==> src/rtl/scanout_fetch.sv <==
`default_nettype none
// ==========================================================================
// scanout_fetch : raster-order framebuffer reader feeding a pixel FIFO with a
//                 valid/ready pixel output. SCANOUT_SCALE2_EN: 2x2 upscaling.
// Revision      : 1.0  initial release
// ==========================================================================
module scanout_fetch #(
  parameter int          IMG_W      = 100,
  parameter int          IMG_H      = 100,
  parameter logic [15:0] BASE_ADDR  = 16'h0,
  parameter int          FIFO_DEPTH = 8
) (
  input  logic        clk,
  input  logic        rst,
  input  logic        frame_start,
  output logic [15:0] mem_addr,
  input  logic [15:0] mem_rdata,
  output logic        pix_valid,
  input  logic        pix_ready,
  output logic [7:0]  pix_data,
  output logic        frame_done,
  output logic        underflow
);

`ifdef SCANOUT_SCALE2_EN
  localparam int c_REPS = 2;
`else
  localparam int c_REPS = 1;
`endif
  localparam int c_NRD  = c_REPS * IMG_W * IMG_H;
  localparam int c_NACC = c_REPS * c_REPS * IMG_W * IMG_H;
  localparam int c_CW   = $clog2(c_NACC + 1);
  localparam int c_AW   = $clog2(FIFO_DEPTH);
  localparam int c_CNTW = c_AW + 1;
  localparam int c_XW   = $clog2(IMG_W);
  localparam logic [c_XW-1:0]   c_XLAST = c_XW'(IMG_W - 1);
  localparam logic [c_CNTW-1:0] c_DEPTH = c_CNTW'(FIFO_DEPTH);

  typedef enum logic [1:0] {
    S_IDLE  = 2'd0,
    S_FETCH = 2'd1,
    S_DRAIN = 2'd2
  } state_t;

  state_t            r_state, w_stateNext;
  logic              r_armed;
  logic              r_inflight;
  logic [7:0]        r_fifo [FIFO_DEPTH];
  logic [c_AW-1:0]   r_wrPtr, r_rdPtr;
  logic [c_CNTW-1:0] r_count;
  logic [c_XW-1:0]   r_x;
  logic [c_CW-1:0]   r_rdCnt, r_accCnt;
`ifdef SCANOUT_SCALE2_EN
  logic              r_pass;
  logic              r_rep;
`endif

  logic w_active, w_start, w_room, w_issue, w_push, w_accept, w_pop;
  logic w_lastRd, w_lastAcc, w_unusedHi;

  // A frame_start on the very first edge after reset release is ignored
  assign w_start   = frame_start && r_armed;
  assign w_active  = (r_state != S_IDLE);
  assign w_room    = (r_count + c_CNTW'(r_inflight)) < c_DEPTH;
  assign w_issue   = (r_state == S_FETCH) && w_room;
  assign w_push    = r_inflight;
  assign w_accept  = pix_valid && pix_ready;
`ifdef SCANOUT_SCALE2_EN
  assign w_pop     = w_accept && r_rep;
`else
  assign w_pop     = w_accept;
`endif
  assign w_lastRd  = w_issue && (r_rdCnt == c_CW'(c_NRD - 1));
  assign w_lastAcc = w_accept && (r_accCnt == c_CW'(c_NACC - 1));
  assign w_unusedHi = ^mem_rdata[15:8];

  assign pix_valid = (r_count != '0);
  assign pix_data  = pix_valid ? r_fifo[r_rdPtr] : 8'h00;

  always_ff @(posedge clk or negedge rst) begin
    if (!rst) r_state <= S_IDLE;
    else      r_state <= w_stateNext;
  end

  always_comb begin
    w_stateNext = r_state;
    if (w_start) begin
      w_stateNext = S_FETCH;
    end else begin
      case (r_state)
        S_IDLE:  w_stateNext = S_IDLE;
        S_FETCH: if (w_lastRd)  w_stateNext = S_DRAIN;
        S_DRAIN: if (w_lastAcc) w_stateNext = S_IDLE;
        default: w_stateNext = S_IDLE;
      endcase
    end
  end

  always_ff @(posedge clk or negedge rst) begin
    if (!rst) begin
      r_armed    <= 1'b0;
      r_inflight <= 1'b0;
      r_wrPtr    <= '0;
      r_rdPtr    <= '0;
      r_count    <= '0;
      r_x        <= '0;
      r_rdCnt    <= '0;
      r_accCnt   <= '0;
      mem_addr   <= BASE_ADDR;
      frame_done <= 1'b0;
      underflow  <= 1'b0;
`ifdef SCANOUT_SCALE2_EN
      r_pass     <= 1'b0;
      r_rep      <= 1'b0;
`endif
    end else begin
      r_armed    <= 1'b1;
      frame_done <= w_lastAcc && !w_start;
      if (w_start) begin
        // Restart drops the FIFO contents and any read still in the RAM pipe
        r_inflight <= 1'b0;
        r_wrPtr    <= '0;
        r_rdPtr    <= '0;
        r_count    <= '0;
        r_x        <= '0;
        r_rdCnt    <= '0;
        r_accCnt   <= '0;
        mem_addr   <= BASE_ADDR;
        underflow  <= 1'b0;
`ifdef SCANOUT_SCALE2_EN
        r_pass     <= 1'b0;
        r_rep      <= 1'b0;
`endif
      end else begin
        if (w_active && pix_ready && !pix_valid) underflow <= 1'b1;
        r_inflight <= w_issue;
        if (w_issue) begin
          r_rdCnt <= r_rdCnt + c_CW'(1);
          if (r_x == c_XLAST) begin
            r_x <= '0;
`ifdef SCANOUT_SCALE2_EN
            // First pass over a line rewinds to its start for the repeat pass
            if (!r_pass) mem_addr <= mem_addr - 16'(IMG_W - 1);
            else         mem_addr <= mem_addr + 16'd1;
            r_pass <= ~r_pass;
`else
            mem_addr <= mem_addr + 16'd1;
`endif
          end else begin
            r_x      <= r_x + c_XW'(1);
            mem_addr <= mem_addr + 16'd1;
          end
        end
        if (w_push) r_wrPtr <= r_wrPtr + c_AW'(1);
        if (w_pop)  r_rdPtr <= r_rdPtr + c_AW'(1);
        if (w_accept) begin
          r_accCnt <= r_accCnt + c_CW'(1);
`ifdef SCANOUT_SCALE2_EN
          r_rep    <= ~r_rep;
`endif
        end
        case ({w_push, w_pop})
          2'b10:   r_count <= r_count + c_CNTW'(1);
          2'b01:   r_count <= r_count - c_CNTW'(1);
          default: r_count <= r_count;
        endcase
      end
    end
  end

  always_ff @(posedge clk) begin
    if (w_push) r_fifo[r_wrPtr] <= mem_rdata[7:0];
  end

endmodule
`default_nettype wire

==> config.mk <==
export PLATFORM = ihp-sg13g2
export DESIGN_NAME = scanout_fetch
export DESIGN_NICKNAME = d
export VERILOG_FILES = /design/src/rtl/scanout_fetch.sv
export SDC_FILE = /design/constraint.sdc
export NUM_CORES = 1
export LEC_CHECK = 0
export BUFFER_PORTS_ARGS = -buffer_cell sg13g2_buf_4
export CAP_MARGIN = 20
export CELL_PAD_IN_SITES_DETAIL_PLACEMENT = 0
export CELL_PAD_IN_SITES_GLOBAL_PLACEMENT = 1
export CORE_MARGIN = 17
export CORE_UTILIZATION = 51
export CTS_BUF_LIST = sg13g2_buf_4 sg13g2_buf_8
export DETAILED_ROUTE_END_ITERATION = 10
export GPL_ROUTABILITY_DRIVEN = 0
export PLACE_DENSITY = 0.79
export SYNTH_ARGS = -nofsm -noshare
export SYNTH_HDL_FRONTEND = slang
export SYNTH_SLANG_ARGS = --single-unit
==> constraint.sdc <==
create_clock -name clk -period 1.46 [get_ports clk]
set_input_delay 0 -clock clk [delete_from_list [all_inputs] [get_ports clk]]
set_output_delay 0 -clock clk [all_outputs]
set_load 0.01 [all_outputs]
==> results.ini <==
[cells_and_area]
antenna_cells=0
layout_common_cells=dfrbpq_1, mux2_1, tiehi, nor2_1, buf_1
areaGrowthSynthToFinish_pct=21.5
layout_commonest_cell=dfrbpq_1
utilization=0.645
drive_above_1_share=0.132
final_cell_area_mm2=0.0138
fin_nets=754

[global_routing]
grt_first_pass_wirelength_um=30400
grt_max_degree=17
antenna_found_initial=0
grt_pass1_vias=4746
grt-ovfl-total=0
grtUsageTotal=0.0776

[routing]
wl_per_cell_um=25.3
initialDrtViolationCount=198
vias=4295
drt_wl_total_um=18600
postRouteAntennaNets=0
drc=0
first_pass_iters=4
routed_via_density=5.84

[floorplan]
die_w_um=183
fp-row-count=38
fp.dieH_um=183
coreArea_mm2=0.0213
initial_utilization=0.531
taps=0
die-area_mm2=0.0335
io-pin-count=47

[timing]
period_needed_ns=1.32
rsz0062_at_grt=no
fmaxAchievable_mhz=759
hold_viol_final=0
maxSlewViolCount=0
worst_pin_slew_ns=0.344
fin_setup_tns_ns=0
whs_ns=0.112
setup_violations=0
period_share=0.903
finalClockSkew_ns=0.00547
drv_fanout=1
finalWorstSetupSlack_ns=0.142
max_slew_margin=0.863

[hold_path]
hold_class=input pin to flip-flop
holdPathStages=4

[power_and_ir_drop]
power_switching_share=0.212
peakVddDrop_mv=26.2
comb_power_share=0.216
netSwitchingPower_mw=2.75
cell_internal_pwr_mw=10.3
seq_power_share=0.509
power.density_mw_per_mm2=947
leakage_nw=567
clock_power_share=0.276

[yosys]
synth.cell_area_mm2=0.0113
synth.yosys.seq_area_share=0.537
ys_types=29
syn_area_per_cell_um2=20.1
syn_inst=562
synth_seq_cells=124
yosys_warnings=1

[clock_tree]
clk_pin_slew_worst_paths_ns=0.02
cts.sinks=124
clock_latency_ns=0.29
post-cts-setup-buffer-count=0
clockBufferDepth=3
cts_tree=built
h-tree-depth=5
cts_root_buf=buf_8
cts_buffers=49

[setup_path]
cp.required_ns=1.63
start_kind=flip-flop
r2r_slack_ns=0.14
critical_path_class=flip-flop to flip-flop
crit_path_max_fanout=8
cp_data_arrival_time_ns=1.49
rr_worst_depth=6
worst_setup_path_end_kind=flip-flop

[placed_design]
dpl-instance-area_mm2=0.0124
dp_hpwl_um=13300
io_buffer_count=38
place_ws_ns=0.158

[run_status]
outcome=finished, violations left
violations=fanout limit

[flow_run]
drv_cap=0

layer usage:
layer,global-route usage,wire length (um),vias to the layer above
Metal3,0.125,8190,22
Metal1,-,-,2364
Metal4,0,120,0
Metal2,0.192,10300,1909
Metal5,0,0,-
area by class of cell:
cell class / instances / area, um^2
Multi-Input combinational cell: 367 / 4740
Inverter: 18 / 98.0
Sequential cell: 124 / 6070
Timing Repair Buffer: 109 / 1190
Tie cell: 65 / 472
Clock buffer: 49 / 1160
Clock inverter: 4 / 21.8
Fill cell: 1021 / 7550
critical path, stage by stage, from the launching register on:
cell and delay (ns):
dfrbpq_1 0.25, nand4_1 0.16, xnor2_1 0.17, buf_8 0.12
buf_1 0.14, nor3_1 0.17, mux2_1 0.19
final timing paths:
kind / start / to
max in group asynchronous: rst / mem_addr[9]
setup reg to reg: r_inflight / r_rdCnt[13]
hold / removal: frame_start / mem_addr[2]
hold reg to reg: underflow / underflow
setup / recovery: r_inflight / r_rdCnt[13]
min in group asynchronous: rst / r_rdCnt[0]
state kept, by name, indices dropped and copies added, names as in the netlist, 2 cells and up:
name      flops
mem_addr     16
r_state       2
r_wrPtr       3
r_accCnt     14
r_fifo       64
r_count       4
r_rdPtr       3
r_rdCnt      14
power groups by stage:
stage | logic (mW) | clock network [mW] | registers, mW
floorplan | 2.07 | 0 | 6.45
global placement | 2.78 | 0 | 6.62
detailed placement | 2.82 | 0 | 6.66
CTS | 2.86 | 3.61 | 6.63
global route | 3.08 | 3.80 | 6.73
finish | 2.81 | 3.59 | 6.62
cell usage after synthesis:
cell type / instances / area, um^2
a21o_1: 1 / 12.7
a21oi_1: 22 / 200
and2_1: 25 / 227
and3_1: 3 / 38.1
and4_1: 4 / 58.1
buf_1: 42 / 305
buf_2: 8 / 72.6
buf_4: 2 / 29.0
dfrbpq_1: 124 / 6070
inv_1: 18 / 98.0
mux2_1: 88 / 1600
mux4_1: 16 / 610
nand2_1: 22 / 160
nand2b_1: 12 / 109
nand3_1: 13 / 118
nand3b_1: 3 / 38.1
nand4_1: 18 / 196
nor2_1: 54 / 392
nor2b_1: 2 / 18.1
nor3_1: 29 / 263
nor4_1: 8 / 87.1
nor4_2: 1 / 21.8
o21ai_1: 10 / 90.7
or2_1: 1 / 9.07
or3_1: 9 / 114
or4_1: 5 / 72.6
tiehi: 1 / 7.26
xnor2_1: 10 / 145
xor2_1: 11 / 160
cell families after synthesis:
family                    count (synthesis)  synth area share
and+or+nand+nor                         209             0.170
xor gates and xnor gates                 21            0.0269
other                                     1          0.000641
DFF                                     124             0.537
AOI/OAI and AO/OA                        33            0.0268
muxes                                   104             0.195
buffers and inverters                    70            0.0446
through the flow:
step                power [mW]  instances
floorplan                 8.52        626
global placement          9.40        673
detailed placement        9.48        673
CTS                       13.1        736
global route              13.6        736
finish                    13.0        736
timing repair:
item                                   in CTS  in global routing
resized for setup                           0                  1
endpoints found under the hold margin      76                  0
hold buffers                               10                  0
setup endpoints to repair                   0                  2
(Power assumes the default switching activity.)
